**src/rtl/corevx_ptw_multilevel_if.sv**
```systemverilog
// ArmleoBus master-side connection used by the CoreVX page-table walker.
// Address and data widths follow the walker's PPN/VPN parameters.
interface corevx_ptw_multilevel_if #(
    parameter int ADDR_W = 34,
    parameter int DATA_W = 32
);
    logic              m_transaction;
    logic [2:0]        m_cmd;
    logic [ADDR_W-1:0] m_address;
    logic [2:0]        m_transaction_response;
    logic              m_transaction_done;
    logic [DATA_W-1:0] m_rdata;

    modport master (
        output m_transaction,
        output m_cmd,
        output m_address,
        input  m_transaction_response,
        input  m_transaction_done,
        input  m_rdata
    );

    modport slave (
        input  m_transaction,
        input  m_cmd,
        input  m_address,
        output m_transaction_response,
        output m_transaction_done,
        output m_rdata
    );
endinterface

```
**src/rtl/corevx_ptw_multilevel.sv**
```systemverilog
// Multi-level page-table walker: resolves a VPN to a PPN with one PTE read per level,
// supporting bare mode, Accessed-bit checking and abort of an in-flight walk.
module corevx_ptw_multilevel #(
    parameter int LEVELS  = 2,
    parameter int VPN_W   = 10,
    parameter int PPN_W   = 22,
    parameter int CHECK_A = 1
) (
    input  logic                                         clk,
    input  logic                                         rst,
    corevx_ptw_multilevel_if.master                      bus,
    input  logic                                         resolve_request,
    output logic                                         resolve_ack,
    input  logic [LEVELS*VPN_W-1:0]                      virtual_address,
    input  logic                                         resolve_abort,
    output logic                                         resolve_done,
    output logic                                         resolve_pagefault,
    output logic                                         resolve_accessfault,
    output logic [7:0]                                   resolve_access_bits,
    output logic [PPN_W-1:0]                             resolve_physical_address,
    output logic [((LEVELS > 1) ? $clog2(LEVELS) : 1)-1:0] resolve_level,
    input  logic                                         matp_mode,
    input  logic [PPN_W-1:0]                             matp_ppn
);

    localparam int VA_W  = LEVELS * VPN_W;
    localparam int LVL_W = (LEVELS > 1) ? $clog2(LEVELS) : 1;
    localparam logic [LVL_W-1:0] ROOT_LEVEL   = LVL_W'(LEVELS - 1);
    localparam logic [2:0]       CMD_READ     = 3'd1;
    localparam logic [2:0]       RESP_SUCCESS = 3'd0;

    typedef enum logic [1:0] {IDLE, WALK, DONE} state_t;

    state_t             state_q, state_d;
    logic [VA_W-1:0]    vpn_q;
    logic [PPN_W-1:0]   table_base_q;
    logic [LVL_W-1:0]   level_q;
    logic               abort_pending_q;

    logic               capture, descend, finish;
    logic               res_pf_d, res_af_d;
    logic [7:0]         res_bits_d;
    logic [PPN_W-1:0]   res_pa_d;
    logic [LVL_W-1:0]   res_level_d;

    logic [PPN_W-1:0]   pte_ppn;
    logic [7:0]         pte_flags;
    logic               pte_v, pte_r, pte_w, pte_x, pte_u, pte_a, pte_d;
    logic [1:0]         unused_pte_rsw;
    logic [VPN_W-1:0]   vpn_cur;
    logic [PPN_W-1:0]   lvl_mask, vpn_ext, va_in_ext;
    logic [VA_W+PPN_W-1:0] vpn_wide, va_in_wide;
    logic               abort_hit;

    assign pte_ppn        = bus.m_rdata[PPN_W+9:10];
    assign unused_pte_rsw = bus.m_rdata[9:8];
    assign pte_flags      = bus.m_rdata[7:0];
    assign pte_v          = pte_flags[0];
    assign pte_r          = pte_flags[1];
    assign pte_w          = pte_flags[2];
    assign pte_x          = pte_flags[3];
    assign pte_u          = pte_flags[4];
    assign pte_a          = pte_flags[6];
    assign pte_d          = pte_flags[7];

    assign vpn_cur    = vpn_q[int'(level_q)*VPN_W +: VPN_W];
    // Low bits of a PPN that a leaf at the current level must leave to the VA.
    assign lvl_mask   = (PPN_W'(1) << (int'(level_q) * VPN_W)) - PPN_W'(1);
    assign vpn_wide   = {{PPN_W{1'b0}}, vpn_q};
    assign va_in_wide = {{PPN_W{1'b0}}, virtual_address};
    assign vpn_ext    = vpn_wide[PPN_W-1:0];
    assign va_in_ext  = va_in_wide[PPN_W-1:0];
    assign abort_hit  = abort_pending_q | resolve_abort;

    assign bus.m_transaction = (state_q == WALK);
    assign bus.m_cmd         = CMD_READ;
    assign bus.m_address     = {table_base_q, vpn_cur, 2'b00};
    assign resolve_ack       = (state_q == IDLE) && !resolve_abort;
    assign resolve_done      = (state_q == DONE);

    always_ff @(posedge clk) begin
        if (rst) begin
            state_q <= IDLE;
        end else begin
            state_q <= state_d;
        end
    end

    always_comb begin
        state_d     = state_q;
        capture     = 1'b0;
        descend     = 1'b0;
        finish      = 1'b0;
        res_pf_d    = 1'b0;
        res_af_d    = 1'b0;
        res_bits_d  = 8'h00;
        res_pa_d    = '0;
        res_level_d = level_q;
        case (state_q)
            IDLE: begin
                if (resolve_request && !resolve_abort) begin
                    capture = 1'b1;
                    if (matp_mode) begin
                        state_d = WALK;
                    end else begin
                        state_d     = DONE;
                        finish      = 1'b1;
                        res_pa_d    = va_in_ext;
                        res_bits_d  = 8'hCF;
                        res_level_d = '0;
                    end
                end
            end
            WALK: begin
                // An aborted walk still waits for its read so the bus handshake completes.
                if (bus.m_transaction_done) begin
                    if (abort_hit) begin
                        state_d = IDLE;
                    end else begin
                        state_d    = DONE;
                        finish     = 1'b1;
                        res_bits_d = pte_flags;
                        if (bus.m_transaction_response != RESP_SUCCESS) begin
                            res_af_d   = 1'b1;
                            res_bits_d = 8'h00;
                        end else if (!pte_v || (pte_w && !pte_r)) begin
                            res_pf_d = 1'b1;
                        end else if (pte_r || pte_x) begin
                            if ((level_q != '0) && ((pte_ppn & lvl_mask) != '0)) begin
                                res_pf_d = 1'b1;
                            end else if ((CHECK_A != 0) && !pte_a) begin
                                res_pf_d = 1'b1;
                            end else begin
                                res_pa_d = (pte_ppn & ~lvl_mask) | (vpn_ext & lvl_mask);
                            end
                        end else if ((level_q == '0) || pte_u || pte_a || pte_d) begin
                            res_pf_d = 1'b1;
                        end else begin
                            state_d = WALK;
                            finish  = 1'b0;
                            descend = 1'b1;
                        end
                    end
                end
            end
            DONE: begin
                state_d = IDLE;
            end
            default: begin
                state_d = IDLE;
            end
        endcase
    end

    always_ff @(posedge clk) begin
        if (rst) begin
            vpn_q                    <= '0;
            table_base_q             <= '0;
            level_q                  <= '0;
            abort_pending_q          <= 1'b0;
            resolve_pagefault        <= 1'b0;
            resolve_accessfault      <= 1'b0;
            resolve_access_bits      <= 8'h00;
            resolve_physical_address <= '0;
            resolve_level            <= '0;
        end else begin
            abort_pending_q <= (state_q == WALK) && (state_d == WALK) && abort_hit;
            if (capture) begin
                vpn_q        <= virtual_address;
                table_base_q <= matp_ppn;
                level_q      <= ROOT_LEVEL;
            end else if (descend) begin
                table_base_q <= pte_ppn;
                level_q      <= level_q - LVL_W'(1);
            end
            if (finish) begin
                resolve_pagefault        <= res_pf_d;
                resolve_accessfault      <= res_af_d;
                resolve_access_bits      <= res_bits_d;
                resolve_physical_address <= res_pa_d;
                resolve_level            <= res_level_d;
            end
        end
    end

endmodule

```
**src/flat_wrapper.sv**
```systemverilog
// flat-port wrapper written by rule: the top's interface ports become plain ports
module corevx_ptw_multilevel_flat 
#(
    parameter int LEVELS  = 2,
    parameter int VPN_W   = 10,
    parameter int PPN_W   = 22,
    parameter int CHECK_A = 1
)
  (clk, rst, resolve_request, resolve_ack, virtual_address, resolve_abort, resolve_done, resolve_pagefault, resolve_accessfault, resolve_access_bits, resolve_physical_address, resolve_level, matp_mode, matp_ppn, bus_m_transaction, bus_m_cmd, bus_m_address, bus_m_transaction_response, bus_m_transaction_done, bus_m_rdata);
  corevx_ptw_multilevel_if #(.ADDR_W(34), .DATA_W(32)) bus_i ();
  input  logic clk;
  input  logic rst;
  input  logic resolve_request;
  output logic resolve_ack;
  input  logic [LEVELS*VPN_W-1:0] virtual_address;
  input  logic resolve_abort;
  output logic resolve_done;
  output logic resolve_pagefault;
  output logic resolve_accessfault;
  output logic [7:0] resolve_access_bits;
  output logic [PPN_W-1:0] resolve_physical_address;
  output logic [((LEVELS > 1) ? $clog2(LEVELS) : 1)-1:0] resolve_level;
  input  logic matp_mode;
  input  logic [PPN_W-1:0] matp_ppn;
  output wire logic [$bits(bus_i.m_transaction)-1:0] bus_m_transaction;
  output wire logic [$bits(bus_i.m_cmd)-1:0] bus_m_cmd;
  output wire logic [$bits(bus_i.m_address)-1:0] bus_m_address;
  input wire logic [$bits(bus_i.m_transaction_response)-1:0] bus_m_transaction_response;
  input wire logic [$bits(bus_i.m_transaction_done)-1:0] bus_m_transaction_done;
  input wire logic [$bits(bus_i.m_rdata)-1:0] bus_m_rdata;
  assign bus_m_transaction = bus_i.m_transaction;
  assign bus_m_cmd = bus_i.m_cmd;
  assign bus_m_address = bus_i.m_address;
  assign bus_i.m_transaction_response = bus_m_transaction_response;
  assign bus_i.m_transaction_done = bus_m_transaction_done;
  assign bus_i.m_rdata = bus_m_rdata;
  corevx_ptw_multilevel #(.LEVELS(LEVELS), .VPN_W(VPN_W), .PPN_W(PPN_W), .CHECK_A(CHECK_A)) u_core (.clk(clk), .rst(rst), .bus(bus_i), .resolve_request(resolve_request), .resolve_ack(resolve_ack), .virtual_address(virtual_address), .resolve_abort(resolve_abort), .resolve_done(resolve_done), .resolve_pagefault(resolve_pagefault), .resolve_accessfault(resolve_accessfault), .resolve_access_bits(resolve_access_bits), .resolve_physical_address(resolve_physical_address), .resolve_level(resolve_level), .matp_mode(matp_mode), .matp_ppn(matp_ppn));
endmodule
```
**config.mk**
```make
export PLATFORM = ihp-sg13g2
export DESIGN_NAME = corevx_ptw_multilevel_flat
export DESIGN_NICKNAME = d
export VERILOG_FILES = /design/src/rtl/corevx_ptw_multilevel_if.sv /design/src/rtl/corevx_ptw_multilevel.sv /design/src/flat_wrapper.sv
export SDC_FILE = /design/constraint.sdc
export NUM_CORES = 1
export LEC_CHECK = 0
export ABC_AREA = 0
export BUFFER_PORTS_ARGS = -buffer_cell sg13g2_buf_2
export CORE_ASPECT_RATIO = 1.1
export CORE_UTILIZATION = 51
export CTS_CLUSTER_SIZE = 5
export DETAILED_ROUTE_END_ITERATION = 10
export PLACE_DENSITY = 0.83
export SYNTH_ARGS = -nofsm -noshare
export SYNTH_HDL_FRONTEND = slang
export SYNTH_SLANG_ARGS = --single-unit
```
**constraint.sdc**
```tcl
create_clock -name clk -period 1.4 [get_ports clk]
set_input_delay 0.21 -clock clk [delete_from_list [all_inputs] [get_ports clk]]
set_output_delay 0.21 -clock clk [all_outputs]
set_load 0.05 [all_outputs]
```
**ihp-sg13g2_excerpts/config.mk**
```make
# Excerpt of ihp-sg13g2/config.mk
# A value set with ?= is a default, which the design's own settings replace.
export DONT_USE_CELLS += \
sg13g2_lgcp_1 \
sg13g2_sighold \
sg13g2_slgcp_1 \
sg13g2_dfrbp_2
export CORE_MARGIN ?= 17.5
export PLACE_DENSITY ?= 0.65
export MIN_ROUTING_LAYER    ?= Metal2
export MAX_ROUTING_LAYER    ?= Metal5
```
**ihp-sg13g2_excerpts/tech.lef**
```lef
# Excerpt of ihp-sg13g2/lef/sg13g2_tech.lef
LAYER Metal1
  TYPE ROUTING ;
  DIRECTION HORIZONTAL ;
  PITCH 0.42 ;
  WIDTH 0.16 ;
END Metal1
LAYER Metal2
  TYPE ROUTING ;
  DIRECTION VERTICAL ;
  PITCH 0.48 ;
  WIDTH 0.20 ;
END Metal2
LAYER Metal3
  TYPE ROUTING ;
  DIRECTION HORIZONTAL ;
  PITCH 0.42 ;
  WIDTH 0.20 ;
END Metal3
LAYER Metal4
  TYPE ROUTING ;
  DIRECTION VERTICAL ;
  PITCH 0.48 ;
  WIDTH 0.20 ;
END Metal4
LAYER Metal5
  TYPE ROUTING ;
  DIRECTION HORIZONTAL ;
  PITCH 0.42 ;
  WIDTH 0.20 ;
END Metal5
# Excerpt of ihp-sg13g2/lef/sg13g2_stdcell.lef
SITE CoreSite
  CLASS CORE ;
  SIZE 0.48 BY 3.78 ;
END CoreSite
```
**ihp-sg13g2_excerpts/setRC.tcl**
```tcl
# Excerpt of ihp-sg13g2/setRC.tcl
# Resistance in kohm and capacitance in pF, per um of wire. Final timing uses extracted values instead.
set_layer_rc -layer Metal2 -resistance 2.53519E-03 -capacitance 1.69121E-04
set_layer_rc -layer Metal3 -resistance 1.54329E-03 -capacitance 1.82832E-04
set_layer_rc -layer Metal4 -resistance 6.31424E-04 -capacitance 1.66454E-04
set_layer_rc -layer Metal5 -resistance 6.84051E-04 -capacitance 8.57431E-05
set_wire_rc -signal -resistance 2.07259E-03 -capacitance 1.73072E-04
set_wire_rc -clock -resistance 2.48603E-03 -capacitance 1.44812E-04
```
**ihp-sg13g2_excerpts/cells.lib**
```liberty
/* Parts of the Liberty data used for synthesis and timing (excerpt, values as in the source).
   Cells: for some kinds of gate, the type with the most instances after synthesis of the first run.
   Some cells of the worst setup path after synthesis of the first run are included. Delay tables
   are given for some arcs of that path, cut to the rows and columns near its slews and loads. Where
   several tables fit an arc's edges, the slowest sets its delay; tables that set no delay on this
   path are left out. Further tables are examples, with their first few index points only. Other
   cells, attributes and tables are omitted. */
/* ihp-sg13g2/lib/sg13g2_stdcell_typ_1p20V_25C.lib */
library (sg13g2_stdcell_typ_1p20V_25C) {
  delay_model : table_lookup;
  capacitive_load_unit (1,pf);
  leakage_power_unit : "1pW";
  time_unit : "1ns";
  voltage_unit : "1V";
  nom_temperature : 25;
  nom_voltage : 1.2;
  operating_conditions (sg13g2_stdcell_typ_1p20V_25C) {
    process : 1;
    temperature : 25;
    voltage : 1.2;
  }
  power_lut_template (POWER_7x7ds1) {
    variable_1 : input_transition_time;
    variable_2 : total_output_net_capacitance;
  }
  lu_table_template (TIMING_DELAY_7x7ds1) {
    variable_1 : input_net_transition;
    variable_2 : total_output_net_capacitance;
  }
  power_lut_template (passive_POWER_7x1ds1) {
    variable_1 : input_transition_time;
  }
  cell (sg13g2_a21oi_1) {
    area : 9.072;
    cell_leakage_power : 114.477;
    pin (Y) {
      direction : "output";
      function : "!((A1*A2)+B1)";
    }
    pin (A1) {
      direction : "input";
      capacitance : 0.00301392;
      rise_capacitance : 0.00298592;
      fall_capacitance : 0.00304192;
    }
    pin (A2) {
      direction : "input";
      capacitance : 0.00304949;
      rise_capacitance : 0.00309582;
      fall_capacitance : 0.00300316;
    }
    pin (B1) {
      direction : "input";
      capacitance : 0.00287829;
      rise_capacitance : 0.0029488;
      fall_capacitance : 0.00280779;
    }
  }
  cell (sg13g2_and2_1) {
    area : 9.072;
    pin (X) {
      direction : "output";
      function : "(A*B)";
      timing () {
        related_pin : "B";
        timing_sense : positive_unate;
        timing_type : combinational;
        cell_rise (TIMING_DELAY_7x7ds1) {
          index_1 ("0.3294, 0.6408, 1.263");
          index_2 ("0.001, 0.0234");
          values ( \
            "0.153264, 0.226618", \
            "0.194895, 0.275986", \
            "0.249501, 0.343695" \
          );
        }
      }
    }
    pin (A) {
      direction : "input";
      capacitance : 0.00254256;
      rise_capacitance : 0.00254437;
      fall_capacitance : 0.00254074;
    }
    pin (B) {
      direction : "input";
      capacitance : 0.00253612;
      rise_capacitance : 0.0025895;
      fall_capacitance : 0.00248274;
    }
  }
  cell (sg13g2_buf_2) {
    area : 9.072;
    pin (X) {
      direction : "output";
      function : "A";
      timing () {
        related_pin : "A";
        timing_sense : positive_unate;
        timing_type : combinational;
        cell_rise (TIMING_DELAY_7x7ds1) {
          index_1 ("0.0186, 0.0966, 0.174");
          index_2 ("0.001, 0.0468, 0.078");
          values ( \
            "0.0560683, 0.126202, 0.169967", \
            "0.0935084, 0.164723, 0.20844", \
            "0.117733, 0.190429, 0.234213" \
          );
        }
      }
    }
    pin (A) {
      direction : "input";
      capacitance : 0.00261926;
      rise_capacitance : 0.002663;
      fall_capacitance : 0.00257552;
    }
  }
  cell (sg13g2_buf_4) {
    area : 14.5152;
    pin (X) {
      direction : "output";
      function : "A";
      timing () {
        related_pin : "A";
        timing_sense : positive_unate;
        timing_type : combinational;
        cell_rise (TIMING_DELAY_7x7ds1) {
          index_1 ("0.0186, 0.0966, 0.174");
          index_2 ("0.001, 0.0936");
          values ( \
            "0.0708627, 0.146472", \
            "0.112562, 0.189354", \
            "0.142069, 0.221334" \
          );
        }
      }
    }
    pin (A) {
      direction : "input";
      capacitance : 0.00370215;
      rise_capacitance : 0.0038592;
      fall_capacitance : 0.00354511;
    }
  }
  cell (sg13g2_dfrbpq_1) {
    area : 48.9888;
    cell_leakage_power : 510.516;
    pin (Q) {
      direction : "output";
      function : "IQ";
    }
    pin (CLK) {
      direction : "input";
      capacitance : 0.00276968;
      rise_capacitance : 0.00296935;
      fall_capacitance : 0.00253673;
      internal_power () {
        rise_power (passive_POWER_7x1ds1) {
          index_1 ("0.0186, 0.0966, 0.174");
          values ( \
            "0.0110468, 0.0106605, 0.0106869" \
          );
        }
      }
    }
    pin (D) {
      direction : "input";
      capacitance : 0.00141962;
      rise_capacitance : 0.00140953;
      fall_capacitance : 0.00142972;
    }
    pin (RESET_B) {
      direction : "input";
      capacitance : 0.00508666;
      rise_capacitance : 0.00509659;
      fall_capacitance : 0.00507838;
    }
    ff (IQ,IQN) {
      clear : "RESET_B'";
      clocked_on : "CLK";
      next_state : "D";
    }
  }
  cell (sg13g2_mux2_1) {
    area : 18.144;
    cell_leakage_power : 246.339;
    pin (X) {
      direction : "output";
      function : "(!S*A0)+(S*A1)";
      timing () {
        related_pin : "S";
        timing_sense : negative_unate;
        timing_type : combinational;
        when : "(A0 * !A1)";
        cell_fall (TIMING_DELAY_7x7ds1) {
          index_1 ("0.0966, 0.174");
          index_2 ("0.001, 0.0234, 0.039");
          values ( \
            "0.171992, 0.237997, 0.274246", \
            "0.193266, 0.259153, 0.295551" \
          );
        }
      }
      internal_power () {
        related_pin : "S";
        rise_power (POWER_7x7ds1) {
          index_1 ("0.0186, 0.0966, 0.174");
          index_2 ("0.001, 0.0234, 0.039");
          values ( \
            "0.00907677, 0.00945737, 0.00948487", \
            "0.00898543, 0.00934673, 0.00940513", \
            "0.00895423, 0.00924473, 0.00930633" \
          );
        }
      }
    }
    pin (A0) {
      direction : "input";
      capacitance : 0.00278055;
      rise_capacitance : 0.00282301;
      fall_capacitance : 0.00273808;
    }
    pin (A1) {
      direction : "input";
      capacitance : 0.00288461;
      rise_capacitance : 0.0029269;
      fall_capacitance : 0.00284232;
    }
    pin (S) {
      direction : "input";
      capacitance : 0.00505031;
      rise_capacitance : 0.00509659;
      fall_capacitance : 0.00500403;
    }
  }
  cell (sg13g2_nand2_1) {
    area : 7.2576;
    cell_leakage_power : 81.2456;
    pin (Y) {
      direction : "output";
      function : "!(A*B)";
    }
    pin (A) {
      direction : "input";
      capacitance : 0.00288593;
      rise_capacitance : 0.00292764;
      fall_capacitance : 0.00284422;
    }
    pin (B) {
      direction : "input";
      capacitance : 0.00297812;
      rise_capacitance : 0.00309603;
      fall_capacitance : 0.0028602;
    }
  }
  cell (sg13g2_nor2_1) {
    area : 7.2576;
    cell_leakage_power : 82.9235;
    pin (Y) {
      direction : "output";
      function : "!(A+B)";
    }
    pin (A) {
      direction : "input";
      capacitance : 0.00304068;
      rise_capacitance : 0.00301218;
      fall_capacitance : 0.00306918;
    }
    pin (B) {
      direction : "input";
      capacitance : 0.00291906;
      rise_capacitance : 0.00299277;
      fall_capacitance : 0.00284534;
    }
  }
  cell (sg13g2_nor3_1) {
    area : 9.072;
    pin (Y) {
      direction : "output";
      function : "!(A+B+C)";
      timing () {
        related_pin : "A";
        timing_sense : negative_unate;
        timing_type : combinational;
        cell_rise (TIMING_DELAY_7x7ds1) {
          index_1 ("0.0186, 0.0966");
          index_2 ("0.0234, 0.039, 0.0648");
          values ( \
            "0.275602, 0.412142, 0.637529", \
            "0.302984, 0.439952, 0.666129" \
          );
        }
      }
    }
    pin (A) {
      direction : "input";
      capacitance : 0.00301098;
      rise_capacitance : 0.00297013;
      fall_capacitance : 0.00305182;
    }
    pin (B) {
      direction : "input";
      capacitance : 0.00302226;
      rise_capacitance : 0.00301265;
      fall_capacitance : 0.00303188;
    }
    pin (C) {
      direction : "input";
      capacitance : 0.00289876;
      rise_capacitance : 0.00297618;
      fall_capacitance : 0.00282134;
    }
  }
  cell (sg13g2_nor3_2) {
    area : 16.3296;
    pin (Y) {
      direction : "output";
      function : "!(A+B+C)";
      timing () {
        related_pin : "C";
        timing_sense : negative_unate;
        timing_type : combinational;
        cell_fall (TIMING_DELAY_7x7ds1) {
          index_1 ("0.0186, 0.0966");
          index_2 ("0.001, 0.0468");
          values ( \
            "0.0219158, 0.0750388", \
            "0.0433905, 0.121461" \
          );
        }
      }
    }
    pin (A) {
      direction : "input";
      capacitance : 0.00575969;
      rise_capacitance : 0.00569391;
      fall_capacitance : 0.00582547;
    }
    pin (B) {
      direction : "input";
      capacitance : 0.0057518;
      rise_capacitance : 0.00575015;
      fall_capacitance : 0.00575344;
    }
    pin (C) {
      direction : "input";
      capacitance : 0.00557185;
      rise_capacitance : 0.00574315;
      fall_capacitance : 0.00540054;
    }
  }
}
```
The excerpt's cells in the synthesized netlist of the first run
Instances and area
  dfrbpq_1: number 79, total area 3870.1 um^2
  nor2_1: number 58, total area 420.9 um^2
  nand2_1: number 49, total area 355.6 um^2
  a21oi_1: number 37, total area 335.7 um^2
  mux2_1: number 33, total area 598.8 um^2
  nor3_2: number 20, total area 326.6 um^2
  nor3_1: number 6, total area 54.4 um^2
  buf_2: number 5, total area 45.4 um^2
  buf_4: number 3, total area 43.5 um^2
  and2_1: number 3, total area 27.2 um^2
  other types (20): number 131, total area 1256.6 um^2
  total: number 424, total area 7334.8 um^2

Worst setup path after synthesis of the first run, arc by arc
No wires, ideal clock.
Launch
  kind: input -> register
  input arrival: 0.2100 ns
Arcs
  nor3_1: pins A to Y, transitions fall to rise, input slew 0.0000 ns, load 0.0557 pF, cell delay 0.5512 ns
  and2_1: pins B to X, transitions rise to rise, input slew 0.7124 ns, load 0.0039 pF, cell delay 0.2117 ns
  buf_4: pins A to X, transitions rise to rise, input slew 0.0476 ns, load 0.0418 pF, cell delay 0.1198 ns
  buf_2: pins A to X, transitions rise to rise, input slew 0.0586 ns, load 0.0510 pF, cell delay 0.1518 ns
  mux2_1: pins S to X, transitions rise to fall, input slew 0.1127 ns, load 0.0028 pF, cell delay 0.1818 ns
  nor2_1: pins B to Y, transitions fall to rise, input slew 0.0344 ns, load 0.0057 pF, cell delay 0.0686 ns
  nor3_2: pins C to Y, transitions rise to fall, input slew 0.0735 ns, load 0.0014 pF, cell delay 0.0377 ns
At the end point
  arrival time: 1.5327 ns
  required time: 1.2693 ns
  setup slack: -0.2634 ns

==> flow_summary_export.csv, run 1 <==
group,metric,value,unit
pwr,clkPwrFrac,26.6,%
clock_network,cts_root_buf,"buf_4",
global_routing,gr-total-overflow,0,
worst_setup_path,reg2reg_from,"u_core.level_q",
worst_setup_path,crit_required,1.19,ns
clock_network,path_clk_slew,0.03,ns
route,wl_metal3,7.59,mm
logic_synthesis,syn_inst,424,
pwr,switching_share,19.5,%
sta,max_slew_margin,90.6,%
logic_synthesis,synth.ff_latch_count,79,
sta,hold_viol,0,
sta,slew_viol_final,0,
logic_synthesis,synthFlopType,"dfrbpq_1",
die,num_tap_cells,0,
die,pin_count,156,
logic_synthesis,syn_area,7340,um^2
placement,gp_congestion,0.547,
layout,drive_gt1_share,30.9,%
layout,final_nets,774,
layout,layoutNonFillerInstCount,690,
route,vias,3856,
pwr,seqPwrFrac,60.2,%
layout,finalCoreUtilization,71.7,%
sta,finalWorstSetupSlack,0.0601,ns
pwr,leakagePower,305,nW
sta,drv_fanout,1,
pwr,power_frac_comb,13.1,%
worst_setup_path,r2r_end,"u_core.resolve_physical_address[17]",
sta,finalCritPeriodShare,95.7,%
clock_network,cts_tree,"done",
sta,tightest_slew,0.236,ns
die,start_util,53.3,%
sta,min_period,1.34,ns
global_routing,grt_max_degree,17,
layout,antenna_cells,0,
logic_synthesis,yosysTopAreaCell,"dfrbpq_1",
worst_setup_path,rrSetupSlack,0.08,ns
worst_setup_path,crit_arrival,1.13,ns
logic_synthesis,synth.top_cell.area_share,52.8,%
logic_synthesis,synth_warnings,1,
route,dr.pass1.iters,4,
hold_path,holdPathEnd,"u_core.state_q[1]",
route,wl_per_cell,26.6,um
pwr,switching_power,1.04,mW
logic_synthesis,yosysUniqueCellTypes,30,
die,core_area,13800,um^2
pwr,power.total,5.35,mW
logic_synthesis,synthTopCellsByArea,"dfrbpq_1 53%, mux2_1 8.2%, nor2_1 5.7%, nand2_1 4.8%, a21oi_1 4.6%",
global_routing,grt_antenna_before_repair,0,
pwr,internal_power,4.31,mW
die,dieArea,24000,um^2
placement,dp_cells,671,
worst_setup_path,path_cells,"buf_4, buf_4, mux2_1, buf_2",
worst_setup_path,path_class,"register to output port",
clock_network,cts_made_buffers,17,
route,drt-total-wl,18.4,mm
worst_setup_path,slowest_stage,"dfrbpq_2",
worst_setup_path,critPathTopFamily,"buffers and inverters",
logic_synthesis,ys_seq_area_share,52.8,%
route,post_drt_via_cell_ratio,5.59,
clock_network,cts_hold_buf,0,
placement,post-place-ws,-0.0201,ns
sta,setup_viol,0,
global_routing,grt_first_pass_wirelength,27.4,mm
placement,hpwl,14.9,mm
logic_synthesis,syn_area_per_cell,17.3,um^2
die,placementRows,32,
die,die_w,149,um
placement,io_buffers,148,
layout,fill_cells,650,
clock_network,clk_latency,0.33,ns
die,die_h,161,um
job,drv_cap,0,
pwr,ir_worst_vdd,7.77,mV
status,outcome,"finished, violations left",
worst_setup_path,reg2reg_depth,7,
sta,max_freq,0.746,GHz
worst_setup_path,critPathMaxStageDelay,0.22,ns
sta,setup_tns,0,ns
worst_setup_path,cp.depth,4,
clock_network,cts.sinks,79,
layout,design_area,9860,um^2
worst_setup_path,cp-start-kind,"register",
clock_network,clock_path_buffers,2,
hold_path,hold_class,"primary input to register",
worst_setup_path,cp_num_buf_inv,3,
pwr,power_density,543,nW/um^2
route,final_antenna_net_count,0,
worst_setup_path,crit_fanout,8,
global_routing,grt_pass1_vias,3925,
hold_path,holdPathStages,2,
route,drtIter0Drc,250,
clock_network,htreeDepth,4,
placement,placed_area,9410,um^2
sta,fin_skew,0.00410,ns
worst_setup_path,cp_common_cell,"buf_4",
global_routing,track_usage,10.3,%
route,dr_wl_metal4,694,um
worst_setup_path,end_kind,"output port",
hold_path,hp-start,"rst",
sta,whs,0.0438,ns
route,drcViolationCount,0,
layout,area_growth,34.4,%
status,violations,"max-fanout violations",
route,metal2Wirelength,10.1,mm
how the worst max path moves through the flow:
stage                         from                                   to  slack (ns)
CTS                 u_core.level_q                    bus_m_address[11]        0.02
global placement    bus_m_rdata[3]  u_core.resolve_physical_address[11]        0.03
floorplan            resolve_abort              u_core.table_base_q[10]        0.03
finish              u_core.level_q                     bus_m_address[6]        0.06
detailed placement  bus_m_rdata[3]  u_core.resolve_physical_address[17]       -0.02
global route        u_core.level_q  u_core.resolve_physical_address[17]      -0.003
state kept, by name, summed over array words and instances (netlist names):
register,flops
u_core.abort_pending_q,1
u_core.level_q,1
u_core.resolve_access_bits,8
u_core.resolve_accessfault,1
u_core.resolve_level,1
u_core.resolve_pagefault,1
u_core.resolve_physical_address,22
u_core.state_q,2
u_core.table_base_q,22
u_core.vpn_q,20
power groups by stage:
stage / clock network (mW) / registers, mW / logic, mW
3_5_place_dp: 0 / 3.25 / 0.685
6_report: 1.42 / 3.22 / 0.703
4_1_cts: 1.44 / 3.22 / 0.689
3_3_place_gp: 0 / 3.25 / 0.669
2_1_floorplan: 0 / 3.36 / 0.327
5_1_grt: 1.54 / 3.23 / 0.753
cell usage in the layout (no fill, tap or decap), types with 17 or more instances in the layout:
cell type / instances
a21oi_1: 37
a22oi_1: 21
buf_1: 32
buf_2: 159
buf_8: 19
dfrbpq_1: 78
inv_1: 17
mux2_1: 33
nand2_1: 47
nor2_1: 57
nor3_2: 21
o21ai_1: 24
tiehi: 80
cell families after synthesis:
group,after synthesis,share of synthesized area [%]
AOI/OAI and AO/OA,90,12.2
buffers and inverters,51,5.74
DFF,79,52.8
muxes,33,8.16
other,2,0.198
and+or+nand+nor,169,20.9
Yosys cell counts (5+ instances only):
master	count
nor3_2	20
buf_1	24
nand3_1	6
a22oi_1	21
mux2_1	33
dfrbpq_1	79
a21oi_1	37
inv_1	16
nor3_1	6
nand2_1	49
buf_2	5
nor2b_1	12
nor2_1	58
o21ai_1	24
a221oi_1	8
routing by layer:
layer   GRT usage (%)  part of all wire (%)  vias to the layer above
Metal5              0                 0.054                        -
Metal4          0.225                   3.8                        2
Metal3           15.5                    41                      119
Metal2           26.6                    55                     1767
Metal1              -                     -                     1968
worst register-to-register path: cells and delay by family (launching register included):
kind / cells / stage delay, ns
AO/OA/AOI/OAI: 3 / 0.35
buffers and inverters: 2 / 0.29
flip-flops: 1 / 0.22
AND/OR/NAND/NOR: 2 / 0.32
timing repair:
item                                    in CTS  in global routing
endpoints found under the setup margin       6                 14
setup buffers                                0                  1
gates cloned                                 0                  0
endpoints found under the hold margin        0                  0
resized for setup                            5                  8
pin swaps                                    0                  2
area by class of cell:
cell class                      count  area [um^2]  area share, %
Clock buffer                       17          392           3.97
Tie cell                           84          610           6.18
Sequential cell                    79         3870           39.3
Inverter                           16         87.1          0.883
Timing Repair Buffer              201         1850           18.7
Multi-Input combinational cell    292         3050           30.9
Clock inverter                      1         5.44         0.0552
Power figures use the tool's default switching activity.
==> inputs of run 2 (changes only) <==
--- a/config.mk
+++ b/config.mk
@@ -12,6 +12,7 @@
 export CTS_CLUSTER_SIZE = 5
 export DETAILED_ROUTE_END_ITERATION = 10
 export PLACE_DENSITY = 0.83
+export SETUP_SLACK_MARGIN = 0.5
 export SYNTH_ARGS = -nofsm -noshare
 export SYNTH_HDL_FRONTEND = slang
 export SYNTH_SLANG_ARGS = --single-unit
==> run 2 against run 1 <==
  * The flow finishes with violations (max-fanout violations, negative setup slack)
  * Global-route usage increased by 1.8 points
  * Fmax decreased by 5.3%
  * Hold slack improved by 0.0031 ns
  * Critical path type is now register to register
  * Largest power group unchanged
==> flow_summary_export.csv, run 2 (synthesis results as in run 1) <==
group,metric,value,unit
status,outcome,"finished, violations left",
status,violations,"max-fanout violations, negative setup slack",
hold_path,hp-start,"virtual_address[2]",
worst_setup_path,crit_fanout,4,
placement,post-place-ws,-0.0332,ns
clock_network,cts_made_buffers,17,
route,wl_per_cell,39.3,um
clock_network,htreeDepth,4,
hold_path,hold_class,"primary input to register",
worst_setup_path,reg2reg_from,"u_core.level_q",
route,drt-total-wl,28.7,mm
layout,layoutNonFillerInstCount,731,
clock_network,path_clk_slew,0.04,ns
worst_setup_path,slowest_stage,"a221oi_1",
clock_network,cts_tree,"done",
die,core_area,13800,um^2
worst_setup_path,rrSetupSlack,-0.01,ns
global_routing,use_metal2,31.8,%
worst_setup_path,crit_required,1.58,ns
sta,slew_viol_final,0,
placement,hpwl,14.7,mm
sta,setup_viol,1,
global_routing,grt_antenna_before_repair,0,
clock_network,cts_root_buf,"buf_4",
die,die_w,149,um
job,drv_cap,0,
layout,final_nets,815,
sta,fin_skew,0.00569,ns
global_routing,gr-total-overflow,0,
worst_setup_path,critPathTopFamily,"compound AO/OA/AOI/OAI gates",
worst_setup_path,r2r_end,"u_core.resolve_physical_address[9]",
layout,final_cell_mix,"107 x buf_8, 96 x buf_2, 80 x tiehi, 48 x dfrbpq_1, 44 x nor2_2",
global_routing,grt_max_degree,17,
global_routing,grt_first_pass_wirelength,32.2,mm
placement,dp_cells,666,
route,post_drt_via_cell_ratio,6.74,
clock_network,clock_path_buffers,2,
die,placementRows,32,
layout,area_growth,70.5,%
die,pin_count,156,
worst_setup_path,crit_arrival,1.60,ns
pwr,ir_worst_vdd,9.23,mV
placement,gp_congestion,0.545,
clock_network,cts_hold_buf,0,
layout,design_area,12500,um^2
die,start_util,53.3,%
global_routing,grt_pass1_vias,4326,
clock_network,cts.sinks,79,
sta,max_freq,0.707,GHz
die,die_h,161,um
sta,whs,0.0469,ns
sta,rsz0062_at_grt,"yes",
worst_setup_path,cp_num_buf_inv,2,
hold_path,holdPathEnd,"u_core.vpn_q[2]",
sta,finalWorstSetupSlack,-0.0145,ns
sta,setup_tns,-0.0145,ns
global_routing,track_usage,12.1,%
worst_setup_path,reg2reg_depth,7,
route,final_antenna_net_count,0,
route,drcViolationCount,0,
route,vias,4930,
layout,largestRegisters,"u_core.resolve_physical_address: 22 flops, u_core.table_base_q: 22 flops, u_core.vpn_q: 20 flops",
worst_setup_path,cp-start-kind,"register",
die,num_tap_cells,0,
sta,tightest_slew,0.316,ns
die,dieArea,24000,um^2
worst_setup_path,path_class,"register to register",
sta,hold_viol,0,
layout,drive_gt1_share,52.7,%
pwr,leakagePower,248,nW
route,dr.pass1.iters,4,
worst_setup_path,end_kind,"register",
hold_path,holdPathStages,3,
worst_setup_path,path_cells,"nor2b_2, nand4_1, a221oi_1, buf_4, buf_8, a22oi_1, o21ai_1",
sta,finalCritPeriodShare,101,%
worst_setup_path,critPathMaxStageDelay,0.29,ns
sta,drv_fanout,1,
placement,placed_area,9410,um^2
global_routing,metal3_usage,17.0,%
global_routing,gr-usage-metal4,1.27,%
route,drtIter0Drc,691,
layout,final_common_cell,"buf_8",
sta,min_period,1.41,ns
pwr,power_density,472,nW/um^2
placement,io_buffers,148,
global_routing,globalRoute.busiestLayer,"Metal2",
layout,antenna_cells,0,
clock_network,clk_latency,0.34,ns
sta,max_slew_margin,87.4,%
-- run 2: tightest hold or removal path, cell delays in order --
cell and delay, ns:
buf_2 0.07, nand2_2 0.03, a21oi_2 0.04
-- run 2: power by group --
group,internal [mW],switching [mW]
Clock,0.865,0.642
Combinational,0.548,0.584
Sequential,3.19,0.0721
-- run 2: final cells by class --
| class | instances | area, um^2 |
|---|---|---|
| clock inverter | 1 | 5.44 |
| sequential | 79 | 3930 |
| tie | 84 | 610 |
| clock buffer | 17 | 392 |
| inverter | 16 | 88.9 |
| timing repair buffer | 242 | 4020 |
| multi-input combinational | 292 | 3470 |
| fill | 325 | 1260 |
-- run 2: how the worst max path moves through the flow --
| stage | from | to | slack [ns] | cells past startpoint |
|---|---|---|---|---|
| after floorplan | resolve_abort | u_core.resolve_physical_address[3] | 0.09 | 8 |
| after global placement | bus_m_rdata[3] | u_core.table_base_q[20] | -0.005 | 8 |
| after detailed placement | bus_m_rdata[3] | u_core.table_base_q[14] | -0.03 | 8 |
| after CTS | u_core.level_q | bus_m_address[2] | 0.17 | 4 |
| after global routing | u_core.level_q | u_core.resolve_physical_address[9] | -0.09 | 7 |
| final | u_core.level_q | u_core.resolve_physical_address[9] | -0.01 | 7 |
-- run 2: timing repair --
| action | CTS | global route |
|---|---|---|
| pin swaps | 97 | 34 |
| setup buffers | 32 | 15 |
| endpoints found under the setup margin | 102 | 146 |
| gates resized for setup | 172 | 189 |
-- run 2: per-stage QoR --
stage	util (%)	power (mW)
CTS	81.0	5.55
global route	90.9	6.05
global placement	68.4	3.91
floorplan	-	3.69
detailed placement	68.4	3.94
finish	90.9	5.91
-- run 2: per-layer routing --
metal	share of wire (%)	routed length (um)	up-vias
Metal2	50	14400	2407
Metal1	-	-	2059
Metal5	0	0	-
Metal3	37	10500	464
Metal4	13	3830	0
==> inputs of run 3 (changes only) <==
--- a/config.mk
+++ b/config.mk
@@ -6,7 +6,7 @@
 export NUM_CORES = 1
 export LEC_CHECK = 0
 export ABC_AREA = 0
-export BUFFER_PORTS_ARGS = -buffer_cell sg13g2_buf_2
+export BUFFER_PORTS_ARGS = -buffer_cell sg13g2_buf_4
 export CORE_ASPECT_RATIO = 1.1
 export CORE_UTILIZATION = 51
 export CTS_CLUSTER_SIZE = 5
==> run 3 against run 2 <==
  * The run still ends with max-fanout violations, negative setup slack unresolved
  * Cell count grew 0.41%
  * Via count shrank 2.7%
  * Sequential share of layout area shrank 0.70 points
  * Critical endpoint is now u_core.resolve_physical_address[4]
  * Non-clock buffer count grew 3
  * Clock-buffer cell count is the same
  * Clock power is essentially flat
  * Hold slack lost 0.0028 ns
  * Final area grew 2.4%
==> flow_summary_export.csv, run 3 (synthesis results as in run 1) <==
group,metric,value,unit
pwr,leakagePower,239,nW
clock_network,cts_made_buffers,17,
die,pin_count,156,
clock_network,clock_path_buffers,2,
sta,finalWorstSetupSlack,-0.0135,ns
die,placementRows,32,
die,core_area,13800,um^2
route,metal2Wirelength,14.3,mm
route,dr.pass1.iters,5,
clock_network,cts_tree,"done",
clock_network,clk_latency,0.34,ns
die,num_tap_cells,0,
route,vias,4798,
worst_setup_path,path_class,"register to register",
route,wl_per_cell,37.6,um
placement,hpwl,15.5,mm
layout,area_growth,74.6,%
sta,finalCritPeriodShare,101,%
sta,tightest_slew,0.309,ns
layout,final_common_cell,"buf_8",
worst_setup_path,crit_fanout,8,
placement,post-place-ws,0.0152,ns
sta,setup_tns,-0.0135,ns
status,violations,"max-fanout violations, negative setup slack",
route,final_antenna_net_count,0,
sta,rsz0062_at_grt,"yes",
sta,min_period,1.41,ns
layout,final_nets,818,
sta,hold_viol,0,
route,dr_wl_metal4,2.45,mm
placement,placed_area,10200,um^2
worst_setup_path,cp-start-kind,"register",
route,post_drt_via_cell_ratio,6.54,
sta,whs,0.0440,ns
clock_network,cts.sinks,79,
clock_network,cts_hold_buf,0,
sta,max_slew_margin,87.7,%
die,die_w,149,um
sta,fin_skew,0.0118,ns
route,drcViolationCount,0,
worst_setup_path,crit_required,1.59,ns
global_routing,gr-total-overflow,0,
clock_network,cts_root_buf,"buf_4",
die,dieArea,24000,um^2
pwr,power_density,464,nW/um^2
placement,io_buffers,148,
global_routing,grt_max_degree,17,
layout,fill_cells,287,
pwr,ir_worst_vdd,10.5,mV
layout,antenna_cells,0,
route,drtIter0Drc,434,
die,die_h,161,um
die,start_util,53.3,%
placement,gp_congestion,0.537,
worst_setup_path,crit_arrival,1.61,ns
route,wl_metal3,10.7,mm
layout,largestRegisters,"u_core.resolve_physical_address: 22 flops, u_core.table_base_q: 22 flops, u_core.vpn_q: 20 flops",
sta,setup_viol,1,
layout,design_area,12800,um^2
global_routing,grt_pass1_vias,4238,
global_routing,grt_first_pass_wirelength,30.2,mm
sta,slew_viol_final,0,
worst_setup_path,end_kind,"register",
status,outcome,"finished, violations left",
global_routing,track_usage,11.3,%
clock_network,htreeDepth,4,
clock_network,path_clk_slew,0.04,ns
job,drv_cap,0,
sta,drv_fanout,1,
sta,max_freq,0.707,GHz
layout,final_cell_mix,"100 x buf_8, 93 x buf_4, 80 x tiehi, 45 x dfrbpq_1, 44 x buf_1",
global_routing,grt_antenna_before_repair,0,
route,drt-total-wl,27.6,mm
layout,drive_gt1_share,51.1,%
hold_path,hold_class,"primary input to register",
-- run 3: report_power, final --
| part | internal (mW) | switching (mW) | total (mW) |
|---|---|---|---|
| clock | 0.864 | 0.674 | 1.54 |
| combinational | 0.575 | 0.570 | 1.15 |
| sequential | 3.20 | 0.0680 | 3.26 |
-- run 3: timing repair --
| item | CTS | global route |
|---|---|---|
| setup buffers | 23 | 28 |
| endpoints found under the setup margin | 89 | 142 |
| resized for setup | 51 | 233 |
| pin swaps | 15 | 78 |
-- run 3: through the flow --
stage	total power [mW]	instances	util [%]
4_1_cts	5.54	706	80.5
6_report	5.95	734	93.1
3_3_place_gp	4.01	665	74.2
2_1_floorplan	3.69	506	-
5_1_grt	6.08	734	93.1
3_5_place_dp	4.03	665	74.2
-- run 3: critical path, cell delays in order (launching register included) --
cell and delay (ns):
dfrbpq_2 0.21, nor2b_2 0.14, nand4_1 0.18, a221oi_1 0.26
buf_4 0.18, buf_8 0.09, a22oi_1 0.11, o21ai_1 0.09
-- run 3: path summary, 6_finish.rpt --
kind	startpoint	to	slack, ns	depth (start not counted)
worst max register to register	u_core.level_q	u_core.resolve_physical_address[4]	-0.01	7
worst min-delay path	bus_m_rdata[25]	u_core.resolve_physical_address[15]	0.04	3
worst max-delay path	u_core.level_q	u_core.resolve_physical_address[4]	-0.01	7
worst min register to register	u_core.resolve_access_bits[5]	u_core.resolve_access_bits[5]	0.32	2
-- run 3: per-layer routing --
layer | global-route usage [%] | share of wire (%) | vias up
Metal4 | 1.01 | 8.9 | 19
Metal5 | 0 | 0.30 | -
Metal1 | - | - | 2070
Metal3 | 17.0 | 39 | 344
Metal2 | 28.6 | 52 | 2365
-- run 3: layout make-up --
class	count	area [um^2]	area share (%)
tie cells	84	610	4.76
clock inverters	1	5.44	0.0425
inverters	16	88.9	0.694
clock buffers	17	392	3.06
multi-input cells	292	3450	26.9
repair buffers	245	4330	33.8
flip-flops and latches	79	3930	30.7
